File: src/rtl/operand_stack.sv
// 8-bit operand stack that sequences an external combinational ALU (2-cycle ALUOP).
// Optional DUP command enabled by defining OPERAND_STACK_DUP_EN.
module operand_stack #(
    parameter int DEPTH = 8
) (
    input  logic       clk,
    input  logic       rst,
    input  logic       cmd_valid,
    output logic       cmd_ready,
    input  logic [1:0] cmd_op,
    input  logic [1:0] cmd_sel,
    input  logic [7:0] push_data,
    output logic [7:0] alu_x,
    output logic [7:0] alu_y,
    output logic [1:0] alu_sel,
    input  logic [7:0] alu_result,
    output logic [7:0] top,
    output logic [4:0] depth,
    output logic       error
);
    // state | meaning
    // IDLE  | accepting commands; PUSH/POP/DUP complete on the accept edge
    // EXEC  | ALU operands presented; result written back on the exiting edge
    typedef enum logic {IDLE, EXEC} state_t;

    localparam int         AW   = $clog2(DEPTH);
    localparam logic [4:0] FULL = 5'(DEPTH);

    localparam logic [1:0] OP_PUSH = 2'b00;
    localparam logic [1:0] OP_POP  = 2'b01;
    localparam logic [1:0] OP_ALU  = 2'b10;
    localparam logic [1:0] OP_DUP  = 2'b11;
    localparam logic [1:0] SEL_NOT = 2'b11;

    state_t     state_q, state_d;
    logic [4:0] depth_q, depth_d;
    logic       error_q, error_d;
    logic       cmd_ready_q, cmd_ready_d;
    logic [7:0] alu_x_q, alu_x_d;
    logic [7:0] alu_y_q, alu_y_d;
    logic [1:0] alu_sel_q, alu_sel_d;

    logic [7:0]    mem_q [DEPTH];
    logic          wr_en;
    logic [AW-1:0] wr_idx;
    logic [7:0]    wr_data;

    logic [AW-1:0] top_idx, below_idx;
    logic [7:0]    top_val, below_val;
    logic          empty, full, has_two;

    assign top_idx   = AW'(depth_q - 5'd1);
    assign below_idx = AW'(depth_q - 5'd2);
    assign empty     = (depth_q == 5'd0);
    assign full      = (depth_q == FULL);
    assign has_two   = (depth_q >= 5'd2);
    assign top_val   = empty ? 8'h00 : mem_q[top_idx];
    assign below_val = mem_q[below_idx];

    always_comb begin
        state_d     = state_q;
        depth_d     = depth_q;
        error_d     = error_q;
        cmd_ready_d = 1'b1;
        alu_x_d     = 8'h00;
        alu_y_d     = 8'h00;
        alu_sel_d   = 2'b00;
        wr_en       = 1'b0;
        wr_idx      = AW'(depth_q);
        wr_data     = push_data;
        case (state_q)
            IDLE: begin
                if (cmd_valid) begin
                    case (cmd_op)
                        OP_PUSH: begin
                            if (full) begin
                                error_d = 1'b1;
                            end else begin
                                wr_en   = 1'b1;
                                depth_d = depth_q + 5'd1;
                            end
                        end
                        OP_POP: begin
                            if (empty) error_d = 1'b1;
                            else       depth_d = depth_q - 5'd1;
                        end
                        OP_ALU: begin
                            if ((cmd_sel == SEL_NOT) ? empty : !has_two) begin
                                error_d = 1'b1;
                            end else begin
                                state_d     = EXEC;
                                cmd_ready_d = 1'b0;
                                alu_sel_d   = cmd_sel;
                                alu_x_d     = (cmd_sel == SEL_NOT) ? top_val : below_val;
                                alu_y_d     = (cmd_sel == SEL_NOT) ? 8'h00 : top_val;
                            end
                        end
                        OP_DUP: begin
`ifdef OPERAND_STACK_DUP_EN
                            if (empty || full) begin
                                error_d = 1'b1;
                            end else begin
                                wr_en   = 1'b1;
                                wr_data = top_val;
                                depth_d = depth_q + 5'd1;
                            end
`else
                            error_d = 1'b1;
`endif
                        end
                        default: ;
                    endcase
                end
            end
            EXEC: begin
                // Stack is frozen during EXEC, so the latched select decides the write slot.
                state_d = IDLE;
                wr_en   = 1'b1;
                wr_data = alu_result;
                if (alu_sel_q == SEL_NOT) begin
                    wr_idx = top_idx;
                end else begin
                    wr_idx  = below_idx;
                    depth_d = depth_q - 5'd1;
                end
            end
            default: state_d = IDLE;
        endcase
    end

    always_ff @(posedge clk) begin
        if (rst) begin
            state_q     <= IDLE;
            depth_q     <= 5'd0;
            error_q     <= 1'b0;
            cmd_ready_q <= 1'b1;
            alu_x_q     <= 8'h00;
            alu_y_q     <= 8'h00;
            alu_sel_q   <= 2'b00;
        end else begin
            state_q     <= state_d;
            depth_q     <= depth_d;
            error_q     <= error_d;
            cmd_ready_q <= cmd_ready_d;
            alu_x_q     <= alu_x_d;
            alu_y_q     <= alu_y_d;
            alu_sel_q   <= alu_sel_d;
        end
    end

    always_ff @(posedge clk) begin
        if (wr_en && !rst) mem_q[wr_idx] <= wr_data;
    end

    assign cmd_ready = cmd_ready_q;
    assign alu_x     = alu_x_q;
    assign alu_y     = alu_y_q;
    assign alu_sel   = alu_sel_q;
    assign top       = top_val;
    assign depth     = depth_q;
    assign error     = error_q;
endmodule

File: config.mk
export PLATFORM = ihp-sg13g2
export DESIGN_NAME = operand_stack
export DESIGN_NICKNAME = d
export VERILOG_FILES = /design/src/rtl/operand_stack.sv
export SDC_FILE = /design/constraint.sdc
export NUM_CORES = 1
export LEC_CHECK = 0
export BUFFER_PORTS_ARGS = -buffer_cell sg13g2_buf_2
export CELL_PAD_IN_SITES_DETAIL_PLACEMENT = 1
export CELL_PAD_IN_SITES_GLOBAL_PLACEMENT = 2
export CORE_ASPECT_RATIO = 0.7
export CORE_MARGIN = 17
export CORE_UTILIZATION = 39
export DETAILED_ROUTE_END_ITERATION = 10
export GPL_ROUTABILITY_DRIVEN = 0
export GPL_TIMING_DRIVEN = 1
export PLACE_DENSITY = 0.77
export SLEW_MARGIN = 10
export SYNTH_ARGS = -nofsm -noshare
export SYNTH_HDL_FRONTEND = slang
export SYNTH_SLANG_ARGS = --single-unit
File: constraint.sdc
create_clock -name clk -period 1.1 [get_ports clk]
set_input_delay 0.22 -clock clk [delete_from_list [all_inputs] [get_ports clk]]
set_output_delay 0.22 -clock clk [all_outputs]
set_load 0.01 [all_outputs]
==> results of run 1 <==
==> path summary, 6_finish.rpt <==
path / startpoint / end / slack, ps / cells past startpoint
max: depth[1] / top[7] / -480 / 7
min: cmd_sel[1] / alu_sel[1] / 70 / 2
max reg2reg: depth[1] / mem_q[2][4] / -470 / 12
min reg2reg: error / error / 300 / 2
==> sequential cells by signal, summed over array words and instances (netlist names) <==
register	flops
error	1
alu_y	8
mem_q	64
depth	5
state_q	1
cmd_ready	1
alu_sel	2
alu_x	8
==> cell families (layout without fill, tap and decap cells) <==
group | after synthesis | count (layout)
AOI/OAI and AO/OA | 50 | 50
xor gates and xnor gates | 4 | 4
buffers and inverters | 53 | 238
DFF | 90 | 90
muxes | 120 | 120
other | 1 | 90
and+or+nand+nor | 107 | 107
==> power by group <==
part	switching, mW	total (mW)	internal, mW
Combinational	0.570	1.35	0.780
Clock	1.05	3.24	2.19
Sequential	0.152	4.96	4.81
==> cell type report <==
type,count,area [um^2],area share [%]
Inverter,11,79.8,0.634
Sequential cell,90,4420,35.1
Multi-Input combinational cell,281,4250,33.7
Tie cell,90,653,5.19
Timing Repair Buffer,204,2410,19.1
Clock buffer,17,749,5.95
Clock inverter,6,32.7,0.259
==> critical path, stage by stage (launching register included) <==
cell and delay (ps):
dfrbpq_2 240, buf_8 110, buf_16 80, mux2_1 160, mux4_1 230, a21oi_2 110
nor2_2 50, buf_2 90
==> cells in the final DEF (no fill, tap or decap), drive strengths merged <==
cell / synthesis / layout
mux2: 100 / 100
mux4: 20 / 20
or2: 1 / 1
a22oi: 7 / 7
nor2b: 12 / 12
a221oi: 5 / 5
inv: 11 / 17
nor3: 2 / 2
dfrbpq: 90 / 90
a21oi: 12 / 12
tiehi: 1 / 90
buf: 42 / 221
nand2b: 11 / 11
nand2: 19 / 19
xor2: 1 / 1
nand4: 4 / 4
nand3: 12 / 12
and3: 2 / 2
xnor2: 3 / 3
o21ai: 24 / 24
and2: 10 / 10
nor2: 25 / 25
or3: 5 / 5
nor4: 4 / 4
a21o: 2 / 2
==> through the flow <==
| step | worst slack, ps | setup TNS, ps | std cells | util [%] |
|---|---|---|---|---|
| finish | -485 | -31340 | 699 | 55.5 |
| global route | -577 | -36880 | 699 | 55.5 |
| CTS | -502 | -18340 | 685 | 53.3 |
| detailed placement | -239 | -16290 | 653 | 48.2 |
| global placement | -224 | -14360 | 653 | 48.2 |
| floorplan | -55.9 | -1790 | 514 | - |
==> synthesized netlist by cell type (all sizes together) <==
library cell / n / share of area (%)
tiehi: 1 / 0.080
nor4: 4 / 0.60
o21ai: 24 / 2.4
nand4: 4 / 0.48
and2: 10 / 1.0
buf: 42 / 5.7
nor3: 2 / 0.36
inv: 11 / 0.70
a221oi: 5 / 0.80
or3: 5 / 0.70
a21oi: 12 / 1.4
dfrbpq: 90 / 48
nand2: 19 / 1.5
nand3: 12 / 1.2
a22oi: 7 / 0.83
xnor2: 3 / 0.48
nor2: 25 / 2.0
nor2b: 12 / 1.2
xor2: 1 / 0.16
mux2: 100 / 20
and3: 2 / 0.28
nand2b: 11 / 1.1
a21o: 2 / 0.28
or2: 1 / 0.10
mux4: 20 / 8.4
==> routing by layer <==
layer | up-vias | GRT usage, % | routed length [um]
Metal2 | 1878 | 20.3 | 11100
Metal1 | 2066 | - | -
Metal3 | 61 | 13.8 | 9860
Metal5 | - | 0 | 43
Metal4 | 5 | 0 | 478
==> what timing repair did <==
item | 4_1_cts | 5_1_grt
gates resized for setup | 57 | 51
setup buffers | 13 | 19
hold buffers | 0 | 0
cloned | 0 | 0
endpoints found under the setup margin | 99 | 100
pin swaps | 18 | 21
==> flow_metrics.tcl, run 1 <==
set metrics [dict create \
    status "finished, violations left" \
    failed_checks "fanout limit, setup timing" \
    htreeDepth 4 \
    holdWs_ps 74.0 \
    overflow 0 \
    clock-sinks 90 \
    synthMuxAreaShare_pct 28.3 \
    ios 56 \
    die_w_um 217 \
    path_class "reg -> out" \
    dr_total_vias 4010 \
    fmax_ghz 0.631 \
    antennaDiodeCount 0 \
    maxCapViolCount 0 \
    relSlewSlack_pct 89.8 \
    first_iter_violations 245 \
    grt_max_degree 17 \
    grt_pass1_vias 4372 \
    avgSynthCellArea_um2 21.4 \
    ant_nets 0 \
    insertion_delay_ps 300 \
    grt_pass1_wl_um 32300 \
    yosysSeqAreaShare_pct 48.4 \
    ys_ff_latch 90 \
    drc_errors 0 \
    synth_comb_area_leader "multiplexers" \
    finalWorstSetupSlack_ps -485 \
    power_leakage_nw 672 \
    num_rows 33 \
    synth_compound_area_share_pct 5.68 \
    fin_skew_ps 4.36 \
    dieHeight_um 162 \
    n_fill_cell 1405 \
    final.min_clock_period_ps 1580 \
    syn2layout_area_growth_pct 38.3 \
    rsz0062_at_grt "yes" \
    cp-end-kind "primary output" \
    numPortBuffers 55 \
    synth_xor_area_share_pct 0.638 \
    first_pass_iters 4 \
    crit_fanout 8 \
    path_clk_slew_ps 30 \
    finish.net_count 718 \
    critPathArrivalTime_ps 1360 \
    fanout_violations 1 \
    viasPerCell 5.74 \
    grt_usage_pct 8.32 \
    hpwl_um 15700 \
    fin_crit_sh_pct 144 \
    hold_class "in -> reg" \
    final-setup-viol-count 94 \
    worstSetupStartpointType "flip-flop" \
    die-area_um2 35100 \
    max-vdd-ir-drop_v 0.0167 \
    final_area_um2 12600 \
    cts_tree "built" \
    numCtsBuffers 17 \
    initial_core_util_pct 40.1 \
    finalPower_mw 9.56 \
    required_ps 880 \
    synthSimpleGateAreaFrac_pct 10.5 \
    p_per_area_nw_per_um2 759 \
    layout-drive-gt1-share_pct 28.3 \
    clockBufferDepth 2 \
    yosys_warnings 1 \
    synth_cell_types 31 \
    taps 0 \
    root_buffer "buf_8" \
    avgRoutedWirePerCell_um 30.7 \
    wl_um 21500 \
    antenna_found_initial 0 \
    syn_inst 425 \
    core-area_um2 22700 \
    syn_area_um2 9110 \
    post_dp_cell_area_um2 10900 \
    worst_pin_slew_ps 255 \
    slew_viol_final 0 \
    hold_viol 0 \
]
No activity file was read; power rests on OpenSTA's default activity.
==> inputs of run 2 (changes only) <==
--- a/config.mk
+++ b/config.mk
@@ -5,16 +5,16 @@
 export SDC_FILE = /design/constraint.sdc
 export NUM_CORES = 1
 export LEC_CHECK = 0
+export ABC_AREA = 1
 export BUFFER_PORTS_ARGS = -buffer_cell sg13g2_buf_2
 export CELL_PAD_IN_SITES_DETAIL_PLACEMENT = 1
 export CELL_PAD_IN_SITES_GLOBAL_PLACEMENT = 2
 export CORE_ASPECT_RATIO = 0.7
-export CORE_MARGIN = 17
-export CORE_UTILIZATION = 39
+export CORE_UTILIZATION = 35
 export DETAILED_ROUTE_END_ITERATION = 10
 export GPL_ROUTABILITY_DRIVEN = 0
 export GPL_TIMING_DRIVEN = 1
-export PLACE_DENSITY = 0.77
+export PLACE_DENSITY = 0.75
 export SLEW_MARGIN = 10
 export SYNTH_ARGS = -nofsm -noshare
 export SYNTH_HDL_FRONTEND = slang
==> run 2 against run 1 <==
  * The run still ends with fanout limit, setup timing unresolved
  * Global-route usage grew 0.87 points
  * Hold slack gained 82 ps
  * Critical path depth up 1
  * Clock-buffer cell count is 9 higher
  * Synthesized cell count up 50%
  * Total power grew 8.2%
  * Via count grew 35%
  * Sequential share of layout area fell by 2.6 points
  * Critical path type unchanged
  * Critical endpoint is now top[2]
  * Largest cell class is now multi-input combinational cells
  * Highest routed layer unchanged
==> flow_metrics.tcl, run 2 <==
set metrics [dict create \
    num_rows 36 \
    final.min_clock_period_ps 1580 \
    dr_total_vias 5428 \
    final-setup-viol-count 97 \
    drt-metal2-wl_um 12800 \
    ys_top_cells_by_area "dfrbpq_1 (46%), nand2_1 (12%), nand4_1 (7.2%)" \
    antennaDiodeCount 0 \
    fanout_violations 1 \
    power_leakage_nw 836 \
    final-seq-area_um2 4410 \
    ys_ff_latch 90 \
    slew_viol_final 0 \
    required_ps 880 \
    insertion_delay_ps 300 \
    numPortBuffers 55 \
    yosysSeqAreaShare_pct 45.7 \
    cpMostUsedCell "buf_2" \
    clock-sinks 90 \
    critPathArrivalTime_ps 1360 \
    overflow 0 \
    holdWs_ps 156 \
    syn_area_um2 9640 \
    clockBufferDepth 2 \
    grt_max_degree 17 \
    cp-end-kind "primary output" \
    fin_crit_sh_pct 143 \
    synth_common_cells "nand2_1 (153), dfrbpq_1 (90), nand4_1 (64), a22oi_1 (44)" \
    root_buffer "buf_8" \
    largest_reg_flops 64 \
    finalPower_mw 10.3 \
    avgSynthCellArea_um2 15.1 \
    worst_pin_slew_ps 240 \
    path_clk_slew_ps 30 \
    final_common_cell "buf_1" \
    final_cell_mix "buf_1 (100), nand2_2 (93), nand2_1 (91), tiehi (90), dfrbpq_1 (87)" \
    htreeDepth 4 \
    cts_tree "built" \
    post_dp_cell_area_um2 12000 \
    max-vdd-ir-drop_v 0.0169 \
    wl_um 27300 \
    postLayoutCoreUtil_pct 50.4 \
    synth_most_common_cell "nand2_1" \
    taps 0 \
    synth_cell_types 28 \
    first_pass_iters 4 \
    drc_errors 0 \
    routed-wl-metal4_um 916 \
    die-area_um2 40600 \
    fmax_ghz 0.634 \
    finalWorstSetupSlack_ps -478 \
    routed.top_layer "Metal5" \
    viasPerCell 5.80 \
    rsz0062_at_grt "yes" \
    hpwl_um 21600 \
    ant_nets 0 \
    crit_slowest_cell "dfrbpq_2" \
    final_area_um2 13600 \
    hold_viol 0 \
    syn_inst 638 \
    p_per_area_nw_per_um2 762 \
    core-area_um2 26900 \
    numCtsBuffers 17 \
    die_w_um 233 \
    ios 56 \
    hold_class "in -> reg" \
    relSlewSlack_pct 90.4 \
    grt_pass1_vias 5761 \
    yosys_warnings 1 \
    finish.net_count 946 \
    top_register "mem_q" \
    path_buf_inv 3 \
    initial_core_util_pct 35.8 \
    worstSetupStartpointType "flip-flop" \
    fin_skew_ps 7.18 \
    syn2layout_area_growth_pct 40.7 \
    dp_slack_ps -284 \
    synth_top_area_share_pct 45.7 \
    multiInputGateArea_um2 4660 \
    slowest_delay_ps 230 \
    maxCapViolCount 0 \
    grt_usage_pct 9.19 \
    crit_fanout 8 \
    synth_top_area_cell "dfrbpq_1" \
    path_class "reg -> out" \
    status "finished, violations left" \
    layout-drive-gt1-share_pct 32.4 \
    wl_metal3_um 13600 \
    n_fill_cell 1879 \
    synthFlopType "dfrbpq_1" \
    avgRoutedWirePerCell_um 29.2 \
    failed_checks "fanout limit, setup timing" \
    crit_family "simple AND/OR/NAND/NOR gates" \
    antenna_found_initial 0 \
    crit_chain "buf_1, nor2_2, buf_2, a22oi_1, nand3_1, nand2_1, nor2b_2, buf_2" \
    first_iter_violations 379 \
    grt_pass1_wl_um 42200 \
    dieHeight_um 174 \
]
## run 2: per-layer routing
layer / vias up / global-route usage [%]
Metal3: 161 / 16.3
Metal1: 2773 / -
Metal2: 2492 / 20.7
Metal4: 2 / 0.0749
Metal5: - / 0
## run 2: layout make-up
cell class	instances	area share [%]
timing repair buffer	237	20.8
tie	90	4.81
sequential	90	32.5
clock buffer	26	6.00
inverter	26	1.31
clock inverter	6	0.241
multi-input combinational	461	34.3
## run 2: worst min-delay path: cells and delay by family
family	cells	cell delay (ps)
buffers and inverters	2	120
AND/OR/NAND/NOR	1	70
## run 2: cells by family (layout without fill, tap and decap cells)
| kind of cell | count (synthesis) | in the layout | share of synthesized area (%) |
|---|---|---|---|
| DFF | 90 | 90 | 45.7 |
| buffers and inverters | 86 | 295 | 9.58 |
| and+or+nand+nor | 338 | 338 | 30.5 |
| AOI/OAI and AO/OA | 105 | 105 | 11.0 |
| muxes | 13 | 13 | 2.45 |
| xor gates and xnor gates | 5 | 5 | 0.753 |
| other | 1 | 90 | 0.0753 |
## run 2: report_power, final
part	switching (mW)	total [mW]	internal [mW]
Combinational	0.946	1.76	0.809
Clock	1.10	3.39	2.29
Sequential	0.249	5.20	4.95
Total	2.29	10.3	8.04
## run 2: path summary, 6_finish.rpt
kind | from | endpoint | slack (ps) | cells past startpoint
setup reg to reg | depth[1] | mem_q[1][2] | -420 | 11
hold reg to reg | error | error | 290 | 2
setup / recovery | depth[1] | top[2] | -480 | 8
hold / removal | cmd_sel[0] | alu_sel[0] | 160 | 3
## run 2: through the flow
| step | setup TNS [ps] | std cells |
|---|---|---|
| 2_1_floorplan | -10990 | 727 |
| 3_3_place_gp | -16710 | 881 |
| 3_5_place_dp | -19970 | 881 |
| 4_1_cts | -25260 | 932 |
| 5_1_grt | -41820 | 936 |
| 6_report | -31140 | 936 |
## run 2: what timing repair did
item / CTS / global route
setup buffers: 32 / 5
gates resized for setup: 100 / 12
cloned: 0 / 0
pin swaps: 61 / 15
hold buffers: 0 / 0
endpoints found under the setup margin: 96 / 99
